==> src/rtl/weight_loader.sv <==
// rtl/weight_loader.sv - streams weight bytes into a two-bank weight regfile
module weight_loader #(
  parameter int NUM_WEIGHTS = 50,
  parameter int BANK_SIZE   = 25,
  parameter int DATA_W      = 8,
  parameter int ADDR_W      = 6
) (
  input  logic              clk,
  input  logic              rst,
  input  logic              start,
  input  logic              s_valid,
  input  logic [DATA_W-1:0] s_data,
  output logic              s_ready,
  output logic              wr_en,
  output logic [ADDR_W-1:0] wr_addr,
  output logic [DATA_W-1:0] wr_data,
  input  logic              sel_toggle,
  output logic              weight_select,
  output logic [1:0]        kernel_ready,
  output logic              busy,
  output logic              done
);

  typedef enum logic [1:0] {
    IDLE = 2'd0,
    LOAD = 2'd1,
    DONE = 2'd2
  } state_t;

  localparam logic [ADDR_W-1:0] LAST_ADDR = ADDR_W'(NUM_WEIGHTS - 1);
  localparam logic [ADDR_W-1:0] BANK_LAST = ADDR_W'(BANK_SIZE - 1);

  state_t            state;
  logic [ADDR_W-1:0] cnt;
  logic              xfer;

  // Handshake outputs are pure state decodes, so they never glitch on inputs
  assign s_ready = (state == LOAD);
  assign busy    = s_ready;
  assign done    = (state == DONE);
  assign xfer    = s_valid && s_ready;

  // Sequencer: IDLE -> LOAD on start, LOAD -> DONE on the final byte, DONE -> IDLE
  always_ff @(posedge clk or posedge rst) begin
    if (rst) begin
      state <= IDLE;
      cnt   <= '0;
    end else begin
      case (state)
        IDLE: begin
          if (start) begin
            state <= LOAD;
            cnt   <= '0;
          end
        end
        LOAD: begin
          if (xfer) begin
            // cnt parks on the last address instead of wrapping
            if (cnt == LAST_ADDR) state <= DONE;
            else                  cnt   <= cnt + 1'b1;
          end
        end
        DONE:    state <= IDLE;
        default: state <= IDLE;
      endcase
    end
  end

  // Regfile write port: one registered write per accepted byte
  always_ff @(posedge clk or posedge rst) begin
    if (rst) begin
      wr_en   <= 1'b0;
      wr_addr <= '0;
      wr_data <= '0;
    end else begin
      wr_en <= xfer;
      if (xfer) begin
        wr_addr <= cnt;
        wr_data <= s_data;
      end
    end
  end

  // Bank-complete flags rise once the last write of each bank has landed
  always_ff @(posedge clk or posedge rst) begin
    if (rst) begin
      kernel_ready <= 2'b00;
    end else if (state == IDLE && start) begin
      kernel_ready <= 2'b00;
    end else if (wr_en) begin
      if (wr_addr == BANK_LAST) kernel_ready[0] <= 1'b1;
      if (wr_addr == LAST_ADDR) kernel_ready[1] <= 1'b1;
    end
  end

  // Consumer may only flip to the other bank once that bank is complete
  always_ff @(posedge clk or posedge rst) begin
    if (rst) begin
      weight_select <= 1'b0;
    end else if (sel_toggle && kernel_ready[~weight_select]) begin
      weight_select <= ~weight_select;
    end
  end

endmodule

==> config.mk <==
export PLATFORM = asap7
export DESIGN_NAME = weight_loader
export DESIGN_NICKNAME = d
export VERILOG_FILES = /design/src/rtl/weight_loader.sv
export SDC_FILE = /design/constraint.sdc
export NUM_CORES = 1
export LEC_CHECK = 0
export BUFFER_PORTS_ARGS = -buffer_cell BUFx2_ASAP7_75t_R
export CAP_MARGIN = 5
export CORE_MARGIN = 0.5
export CORE_UTILIZATION = 49
export CORNER = BC
export DETAILED_ROUTE_END_ITERATION = 10
export GPL_TIMING_DRIVEN = 0
export MAX_ROUTING_LAYER = M5
export PLACE_DENSITY = 0.82
export SLEW_MARGIN = 10
export SYNTH_ARGS = -nofsm -noshare
export SYNTH_HDL_FRONTEND = slang
export SYNTH_SLANG_ARGS = --single-unit
export TNS_END_PERCENT = 50
==> constraint.sdc <==
# times in ps, capacitances in fF
create_clock -name clk -period 160 [get_ports clk]
set_input_delay 16 -clock clk [delete_from_list [all_inputs] [get_ports clk]]
set_output_delay 16 -clock clk [all_outputs]
set_load 1 [all_outputs]
Word level (Yosys, flattened, before mapping)
Cells that the tools add are included.
{ "word_totals": {"reg_bits": 26, "out_inout_bits": 21, "in_bits": 13, "elab_cells": 46} }
{ "classes": {"n_eq_ne": 9, "reduce_logical": 12, "magnitude_cmp": 1, "n_addsub": 1, "bitwise": 1, "n_mux": 14} }
{ "op_table": {"columns": ["cell", "n"], "rows": [
  ["6-bit two-way mux", 3],
  ["6-bit == test, second input constant", 2],
  ["6-bit case mux with 2 select lines", 1],
  ["2-bit two-way mux", 5],
  ["2-bit nonzero test", 4],
  ["6-bit by 1-bit adder with 6-bit output, second input constant", 1],
  ["6-bit by 5-bit == test with 1-bit output, second input constant", 1],
  ["1-bit two-way mux", 4],
  ["2-bit by 1-bit != test with 1-bit output, second input constant", 2],
  ["2-bit != test, second input constant", 2],
  ["2-bit case mux with 2 select lines", 1],
  ["2-bit AND reduction", 2],
  ["4-bit AND reduction", 1],
  ["1-bit logical AND", 3],
  ["3-bit AND reduction", 1],
  ["2-bit by 1-bit == test with 1-bit output, second input constant", 1],
  ["2-bit == test, second input constant", 1],
  ["2-bit zero test", 1],
  ["1-bit by 2-bit < comparator with 1-bit output, second input constant", 1],
  ["1-bit inverter", 1]
]} }

Depth between registers and ports, before layout
Gate-level depths: netlist (run 1).
{ "logic_depth": {"depth_word": 4, "mapped_depth": 7, "mapped_depth_nobuf": 5} }

Worst setup path before layout (run 1)
OpenSTA, ideal clock, no wires.
{ "synth_timing": {"path_kind": "register to register", "startpoint": "register state[1]", "endpoint": "register cnt[1]", "required_time_ps": 144.8, "path_buffers": 2, "setup_ps": 15.2, "synth_period_minus_slack_ps": 155.5, "stages_incl_launch_ff": 7, "arrival_ps": 140.3, "path_slack_ps": 4.5, "cell_sequence": "DFFASRHQNx1 BUFx6f INVx2 OR3x2 BUFx6f OR4x1 OAI21x1"} }
{ "synth_between": {"elab_chain_cells": 4, "elab_cells_between_ends": 9, "classes_between": "eq/ne: 4; mux: 1; reduce/logical: 4"} }
{ "synth_rtl": {"columns": ["element", "line", "source"], "rows": [
  ["from (decl)", "33", "state_t state;"],
  ["from (signal assigned)", "46", "state <= IDLE;"],
  ["from (signal assigned)", "52", "state <= LOAD;"],
  ["from (signal assigned)", "59", "if (cnt == LAST_ADDR) state <= DONE;"],
  ["2-bit by 1-bit == test with 1-bit output", "38, 49", null],
  ["1-bit logical AND", "41", "assign xfer = s_valid && s_ready;"],
  ["2-bit by 1-bit != test with 1-bit output (no line)", null, null],
  ["4-bit AND reduction (no line)", null, null],
  ["to (signal assigned)", "60", "else cnt <= cnt + 1'b1;"],
  ["to (decl)", "34", "logic [ADDR_W-1:0] cnt;"]
]} }
Several ways; a longest one is shown, not always the timed one.
A chain may end at the register's enable or synchronous reset.

Final worst setup path (run 1)
{ "layout_timing": {"startpoint": "register state[0]", "endpoint": "output port done"} }
{ "layout_between": {"elab_chain_cells": 1} }
{ "layout_rtl": {"columns": ["element", "line", "source"], "rows": [
  ["2-bit == test", "40", "assign done = (state == DONE);"],
  ["to (decl)", "21", "output logic done"]
]} }
No other way between the ends.

==> impl_metrics.csv, run 1 <==
group,metric,value,unit
power_and_ir_drop,ir_drop,10.6,mV
worst_hold_path,hp-class,"input pin to register",
timing,hold_viol,0,
worst_setup_path,end_kind,"output pin",
clocking,root_buffer,"BUFx2",
timing,rsz0062_at_grt,"true",
die,coreArea,36.6,um2
finish,multiInputGateArea,6.98,um2
timing,fmax,6290,MHz
timing,period_share,0.994,
drt,drt_iter0_drc,14,
clocking,cts_buffers,3,
synthesis,synth_top_cell_by_area,"DFFASRHQNx1",
worst_setup_path,crit_chain,"BUFx3, BUFx6f, AND2x4, BUFx6f",
die,ios,34,
clocking,cts_tree,"built",
worst_setup_path,critPathSlowestCell,"DFFASRHQNx1",
worst_setup_path,arrival,143,ps
synthesis,synth_seq_cells,26,
synthesis,yosysWarnings,1,
synthesis,synthCells,136,
clocking,cts.sinks,26,
worst_setup_path,critical_path_required,144,ps
worst_setup_path,cp.depth,4,
worst_setup_path,worstPathBufferInverterCount,3,
finish,syn2layout_area_growth,38.1,%
global_route,grt.total_usage,0.113,
timing,worst_slack,0.963,ps
worst_setup_path,startpoint_type,"register",
drt,m4_length,17,um
drt,viasPerCell,5.47,
timing,post-route-min-period,159,ps
worst_setup_path,r2r_cells,6,
drt,wl_m3,172,um
place,place_congestion,0.509,
place,io_buffers,33,
global_route,grt_pass1_vias,1351,
synthesis,synth_area_leaders,"DFFASRHQNx1, OA21x2, INVx1",
die,initial_utilization,0.519,
worst_hold_path,min_from,"sel_toggle",
synthesis,synth-async-reset-ratio,1.00,
worst_setup_path,cp_common_cell,"BUFx6f",
synthesis,synth_ff_type,"DFFASRHQNx1",
drt,drt_wl_total,340,um
finish,drive_above_1_share,0.470,
clocking,htreeDepth,1,
drt,ant_nets,0,
finish,postLayoutCoreUtil,0.717,
finish,layout.area.seq,9.86,um2
synthesis,synth_top_area_frac,0.519,
timing,setup_viol,0,
drt,drc_errors,0,
synthesis,yosysUniqueCellTypes,24,
global_route,grt_max_degree,27,
place,post-place-ws,-3.02,ps
clocking,clock_latency,37,ps
die,die_y,7.22,um
worst_hold_path,holdPathStages,4,
worst_setup_path,ff2ff_setup_slack,2,ps
drt,wire_per_inst,1.30,um
worst_setup_path,worstPathMaxFanout,7,
worst_setup_path,r2r_start,"state[1]",
timing,slew_violations,0,
finish,insertedDiodeCount,0,
clocking,clock_path_buffers,2,
synthesis,yosysMostFrequentCell,"INVx1",
worst_setup_path,worstReg2RegEnd,"cnt[1]",
status,outcome,"completed",
synthesis,mappedNetlistArea,19.0,um2
timing,slew_headroom,0.514,
finish,n_fill_cell,189,
drt,wl_m2,135,um
synthesis,ys_seq_area_frac,0.519,
die,dieArea,52.2,um2
global_route,overflow,0,
worst_setup_path,slowest_delay,47,ps
die,die_w,7.22,um
worst_setup_path,critPathKind,"register to output pin",
worst_hold_path,hold_end,"weight_select",
timing,worst_hold_slack,5.79,ps
power_and_ir_drop,p_leak,13.7,nW
timing,skew,3.71,ps
die,fp-row-count,22,
finish,nets,231,
global_route,grt_pass1_wl,556,um
worst_setup_path,crit_family,"flip-flops",
timing,tightest_slew,156,ps
drt,vias,1428,
drt,dr.pass1.iters,2,
clocking,path_clk_slew,29,ps
place,hpwl,245,um
synthesis,syn_avg_cell_area,0.140,um2
synthesis,synthTopCellsByCount,"INVx1, DFFASRHQNx1, OA21x2",
flow_run,max-cap-violations,0,
power_and_ir_drop,p_per_area,42700,nW/um2
-- registers in the layout, indices dropped and copies added (netlist names) --
name           flops
state              2
wr_addr            6
wr_data            8
weight_select      1
kernel_ready       2
wr_en              1
cnt                6
-- worst reg2reg max path: stages (launching register included) --
cell and delay, ps:
DFFASRHQNx1 47, BUFx6f 15, INVx3 6, OR3x2 29, BUFx6f 17, OR4x1 27
OAI21x1 7
-- metrics by stage --
stage	cell area (um2)	setup TNS [ps]	total power [mW]	instances
after floorplan	20.1	0	0.816	161
after global placement	23.8	-2.06	0.932	238
after detailed placement	23.8	-9.99	0.942	238
after CTS	25.4	0	1.11	252
after global routing	26.2	-6.42	1.16	261
final	26.2	0	1.12	261
-- placed cells by master (no fill, tap or decap), types with 3 or more instances in the layout --
cell type	Yosys	layout
AND3x1	3	3
BUFx2	4	47
BUFx3	3	9
BUFx6f	2	7
DFFASRHQNx1	26	26
INVx1	29	28
NAND2x1	10	10
NOR2x1	3	3
OA211x2	5	5
OA21x2	15	15
OAI21x1	3	3
OR2x2	8	8
OR3x1	3	3
OR4x1	4	4
TIEHIx1	1	26
-- layer usage --
layer | track usage | share of wire
M2 | 0.196 | 0.40
M3 | 0.172 | 0.51
M4 | 0.0181 | 0.050
M5 | 0.0401 | 0.044
M6 | - | 0
M7 | - | 0
-- cell families after synthesis --
family,after synthesis,synth area share
and+or+nand+nor,39,0.188
buffers and inverters,40,0.118
AOI/OAI and AO/OA,30,0.173
other,1,0.00230
DFF,26,0.519
-- power breakdown --
group          leakage [nW]  switching [mW]  total, mW  internal, mW
clock                 0.283          0.0706      0.124        0.0539
sequential             3.03          0.0547      0.424         0.369
combinational          10.3           0.273      0.572         0.299
-- worst max-delay path by stage --
stage | slack [ps] | endpoint | startpoint
4_1_cts | 0.3 | cnt[1] | state[1]
5_1_grt | -3 | done | state[0]
3_5_place_dp | -3 | cnt[1] | state[1]
2_1_floorplan | 4 | cnt[1] | state[1]
6_report | 1 | done | state[0]
3_3_place_gp | -2 | cnt[1] | state[1]
-- area by class of cell --
cell class,instances,share of cell area
well taps,44,0.0489
plain buffers,8,0.0339
inverters,31,0.0545
flip-flops and latches,26,0.376
tie cells,26,0.0434
clock buffers,4,0.0150
repair buffers,53,0.162
multi-input cells,69,0.266
-- repair_timing --
item | CTS | global route
endpoints found under the hold margin | 2 | 8
gates resized for setup | 11 | 6
pin swaps | 3 | 1
setup buffers | 9 | 0
setup endpoints to repair | 21 | 16
gates cloned | 0 | 1
hold buffers | 2 | 8
(Power assumes the default switching activity.)
==> run 2, diff against run 1 <==
Settings changed: RECOVER_POWER from default to 100.
==> run 2 against run 1 <==
Effect of this change:
- routed wire length unchanged
- clock skew unchanged
- sequential share of layout area about the same
- sequential cell count unchanged
- fmax unchanged
- core utilization about the same
- worst hold slack unchanged
- worst setup slack unchanged
- critical path depth unchanged
- die area unchanged
- critical path type unchanged
==> impl_metrics.csv, run 2 (synthesized netlist as in run 1, its figures left out) <==
group,metric,value,unit
status,outcome,"completed",
finish,multiInputGateArea,6.98,um2
worst_setup_path,startpoint_type,"register",
power_and_ir_drop,ir_drop,10.6,mV
timing,fmax,6290,MHz
worst_setup_path,crit_family,"flip-flops",
worst_setup_path,slowest_delay,47,ps
clocking,path_clk_slew,29,ps
timing,period_share,0.994,
die,coreArea,36.6,um2
finish,mostFrequentLayoutCells,"BUFx2, INVx1, DFFASRHQNx1, TIEHIx1, OA21x2",
drt,m4_length,17,um
place,io_buffers,33,
worst_setup_path,critPathSlowestCell,"DFFASRHQNx1",
timing,rsz0062_at_grt,"true",
global_route,grt_max_degree,27,
flow_run,max-cap-violations,0,
finish,insertedDiodeCount,0,
clocking,cts.sinks,26,
finish,nets,231,
drt,wire_per_inst,1.30,um
finish,layout.area.seq,9.86,um2
clocking,cts_tree,"built",
place,hpwl,245,um
drt,drt_iter0_drc,13,
drt,drc_errors,0,
worst_setup_path,cp.depth,4,
die,die_w,7.22,um
timing,setup_tns,0,ps
die,ios,34,
drt,dr.pass1.iters,2,
finish,instances_no_fill,261,
drt,wl_m2,135,um
worst_setup_path,critical_path_required,144,ps
finish,drive_above_1_share,0.470,
clocking,clock_path_buffers,2,
drt,drt_wl_total,340,um
global_route,grt.total_usage,0.113,
power_and_ir_drop,p_per_area,42800,nW/um2
worst_setup_path,critPathKind,"register to output pin",
timing,setup_viol,0,
global_route,grt_pass1_vias,1351,
worst_setup_path,arrival,143,ps
die,die_y,7.22,um
place,place_inst,238,
die,initial_utilization,0.519,
power_and_ir_drop,p_leak,13.6,nW
clocking,root_buffer,"BUFx2",
die,dieArea,52.2,um2
worst_hold_path,hp-class,"input pin to register",
drt,wl_m3,172,um
worst_setup_path,crit_chain,"BUFx3, BUFx6f, AND2x4, BUFx6f",
drt,vias,1428,
timing,hold_viol,0,
finish,top_register,"wr_data",
finish,postLayoutCoreUtil,0.717,
worst_setup_path,worstPathBufferInverterCount,3,
global_route,overflow,0,
drt,ant_nets,0,
worst_setup_path,r2r_cells,6,
clocking,clock_latency,37,ps
finish,final_common_cell,"BUFx2",
clocking,cts_buffers,3,
worst_setup_path,worstPathMaxFanout,7,
timing,skew,3.71,ps
worst_setup_path,cp_common_cell,"BUFx6f",
finish,top_regs,"wr_data x8, cnt x6, wr_addr x6",
global_route,grt_pass1_wl,556,um
timing,slew_violations,0,
finish,syn2layout_area_growth,38.0,%
worst_hold_path,holdPathStages,4,
timing,slew_headroom,0.514,
place,place_congestion,0.509,
clocking,htreeDepth,1,
finish,n_fill_cell,190,
power_and_ir_drop,total_power,1.12,mW
die,fp-row-count,22,
worst_setup_path,end_kind,"output pin",
finish,largest_reg_flops,8,
timing,post-route-min-period,159,ps
worst_setup_path,ff2ff_setup_slack,2,ps
drt,viasPerCell,5.47,
timing,worst_hold_slack,5.79,ps
timing,tightest_slew,156,ps
## run 2: changes by cell type in the layout (fill, tap and decap cells not counted)
cell   previous run  this run
BUFx2            47        48
BUFx3             9         8
## run 2: worst reg2reg max path, stage by stage (launching register included)
cell         delay [ps]
DFFASRHQNx1          47
BUFx6f               15
INVx3                 6
OR3x2                29
BUFx6f               17
OR4x1                27
OAI21x1               7
## run 2: power breakdown
| part | switching (mW) | internal (mW) |
|---|---|---|
| Clock | 0.0706 | 0.0539 |
| Sequential | 0.0547 | 0.369 |
| Combinational | 0.273 | 0.299 |
## run 2: stage by stage
stage	worst slack [ps]	area, um2
CTS	0.330	25.4
finish	0.963	26.2
detailed placement	-3.02	23.8
floorplan	4.49	20.1
global route	-2.71	26.2
global placement	-1.78	23.8
## run 2: per-layer routing
metal | GRT usage | share of wire
M3 | 0.172 | 0.51
M6 | - | 0
M5 | 0.0401 | 0.044
M2 | 0.196 | 0.40
M4 | 0.0181 | 0.050
M7 | - | 0
## run 2: area by class of cell
type                    count  share of cell area
multi-input cells          69               0.267
tie cells                  26              0.0434
flip-flops and latches     26               0.376
repair buffers             53               0.161
clock buffers               4              0.0150
well taps                  44              0.0490
inverters                  31              0.0545
plain buffers               8              0.0339
## run 2: repair_timing
action                                  in CTS  in global routing
cloned                                       0                  1
endpoints found under the hold margin        2                  8
endpoints found under the setup margin      21                 16
resized for setup                           11                  6
setup buffers                                9                  0
hold buffers                                 2                  8
pin swaps                                    3                  1
## run 2: path summary, 6_finish.rpt
path,end,from
worst min register to register,kernel_ready[1],kernel_ready[1]
max in group asynchronous,state[0],rst
worst max register to register,cnt[1],state[1]
worst min-delay path,weight_select,sel_toggle
min in group asynchronous,wr_data[3],rst
worst max-delay path,done,state[0]
==> run 3, diff against run 2 <==
==> constraint.sdc (replaced) <==
# times in ps, capacitances in fF
create_clock -name clk -period 160 [get_ports clk]
set_input_delay 24 -clock clk [delete_from_list [all_inputs] [get_ports clk]]
set_output_delay 24 -clock clk [all_outputs]
set_load 1 [all_outputs]
==> run 3 against run 2 <==
Effect of this change:
- sequential share of layout area up 1.2 points
- the run now ends with setup timing unresolved
- design area is 3.1% lower
- die area stayed put
- clock skew up 0.15 ps
- power decreased by 0.19%
==> impl_metrics.csv, run 3 (synthesized netlist as in run 1, its figures left out) <==
group,metric,value,unit
flow_run,max-cap-violations,0,
timing,period_share,1.07,
power_and_ir_drop,pwr-share-seq,0.379,
finish,drive_above_1_share,0.447,
timing,fmax,5820,MHz
power_and_ir_drop,total_power,1.12,mW
clocking,cts_tree,"built",
drt,drt_wl_total,339,um
die,coreArea,36.6,um2
drt,wire_per_inst,1.35,um
place,place_congestion,0.509,
timing,rsz0062_at_grt,"true",
timing,tightest_slew,158,ps
status,outcome,"finished with violations",
finish,insertedDiodeCount,0,
die,dieArea,52.2,um2
timing,setup_viol,4,
drt,drt_iter0_drc,35,
die,die_w,7.22,um
worst_setup_path,arrival,148,ps
clocking,clock_path_buffers,2,
worst_setup_path,r2r_cells,6,
finish,mostFrequentLayoutCells,"BUFx2, INVx1, DFFASRHQNx1, TIEHIx1, OA21x2",
worst_hold_path,hp-class,"input pin to register",
worst_setup_path,crit_chain,"BUFx3, INVx2, AND2x4, BUFx3, BUFx3",
drt,m4_length,24,um
worst_setup_path,slowest_delay,47,ps
power_and_ir_drop,comb_power_share,0.510,
timing,worst_slack,-11.7,ps
timing,skew,3.86,ps
place,post-place-ws,-3.02,ps
finish,n_fill_cell,192,
finish,syn2layout_area_growth,33.8,%
drt,viasPerCell,5.60,
clocking,clock_latency,37,ps
global_route,grt_max_degree,27,
drt,drc_errors,0,
worst_setup_path,critical_path_required,136,ps
worst_setup_path,cp_common_cell,"BUFx3",
power_and_ir_drop,p_leak,13.0,nW
die,ios,34,
power_and_ir_drop,p_sw_frac,0.355,
place,hpwl,245,um
global_route,overflow,0,
worst_setup_path,critPathSlowestCell,"DFFASRHQNx1",
worst_hold_path,holdPathStages,3,
timing,worst_hold_slack,2.55,ps
timing,post-route-min-period,172,ps
power_and_ir_drop,p_per_area,44000,nW/um2
place,io_buffers,33,
status,violations,"setup timing",
die,die_y,7.22,um
finish,final_common_cell,"BUFx2",
global_route,grt_pass1_vias,1337,
global_route,grt_pass1_wl,559,um
drt,wl_m2,129,um
timing,hold_viol,0,
worst_setup_path,end_kind,"output pin",
worst_setup_path,startpoint_type,"register",
power_and_ir_drop,p_sw,0.397,mW
place,place_area,23.8,um2
power_and_ir_drop,p_int,0.721,mW
clocking,postCtsHoldBufs,0,
timing,slew_headroom,0.507,
finish,final_area,25.4,um2
timing,slew_violations,0,
clocking,path_clk_slew,29,ps
drt,vias,1410,
finish,nets,222,
finish,largest_reg_flops,8,
worst_setup_path,critPathKind,"register to output pin",
worst_setup_path,worstPathMaxFanout,4,
power_and_ir_drop,pwr-share-clk,0.111,
die,fp-row-count,22,
clocking,root_buffer,"BUFx2",
drt,dr.pass1.iters,2,
clocking,htreeDepth,1,
clocking,cts_buffers,3,
clocking,cts.sinks,26,
drt,wl_m3,167,um
die,initial_utilization,0.519,
drt,ant_nets,0,
finish,top_register,"wr_data",
global_route,grt.total_usage,0.113,
power_and_ir_drop,ir_drop,10.9,mV
finish,top_regs,"wr_data x8, cnt x6, wr_addr x6",
## run 3: metal layers
metal | global-route usage | up-vias | part of all wire
M6 | - | 0 | 0
M2 | 0.199 | 756 | 0.38
M1 | - | 546 | -
M3 | 0.169 | 83 | 0.49
M7 | - | - | 0
M4 | 0.0181 | 25 | 0.071
M5 | 0.0401 | 0 | 0.053
## run 3: cell type report
| cell class | count | area [um2] | area share |
|---|---|---|---|
| Multi-Input combinational cell | 69 | 6.93 | 0.273 |
| Tap cell | 44 | 1.28 | 0.0505 |
| Buffer | 9 | 0.977 | 0.0385 |
| Clock buffer | 4 | 0.394 | 0.0155 |
| Sequential cell | 26 | 9.86 | 0.388 |
| Inverter | 31 | 1.40 | 0.0551 |
| Timing Repair Buffer | 43 | 3.43 | 0.135 |
| Tie cell | 26 | 1.14 | 0.0448 |
## run 3: final timing paths
kind | slack (ps) | startpoint | end
min in group asynchronous | 20 | rst | wr_data[3]
worst max-delay path | -12 | state[0] | s_ready
max in group asynchronous | 111 | rst | state[0]
worst min register to register | 40 | kernel_ready[1] | kernel_ready[1]
worst min-delay path | 3 | sel_toggle | weight_select
worst max register to register | -0.1 | state[1] | wr_data[1]
## run 3: repair_timing
action / 4_1_cts / 5_1_grt
setup buffers: 7 / 1
gates resized for setup: 10 / 5
pin swaps: 3 / 1
endpoints found under the setup margin: 22 / 17
cloned: 0 / 2
## run 3: per-stage QoR
step | utilization | std cells | TNS, ps
after CTS | 0.686 | 249 | -24.3
final | 0.695 | 252 | -24.1
after detailed placement | 0.650 | 238 | -9.99
after global routing | 0.695 | 252 | -81.4
after floorplan | - | 161 | 0
after global placement | 0.650 | 238 | -2.06
## run 3: power by group through the flow
stage / sequential, mW / clock [mW] / combinational (mW)
after floorplan: 0.426 / 0 / 0.390
after global placement: 0.430 / 0 / 0.502
after detailed placement: 0.433 / 0 / 0.510
after CTS: 0.424 / 0.125 / 0.554
after global routing: 0.429 / 0.131 / 0.596
final: 0.424 / 0.124 / 0.570
## run 3: critical path: cells and delay by family, from the launching register on
kind	cells	cell delay (ps)
buf+inv	4	49
flops	1	47
simple gates	1	14
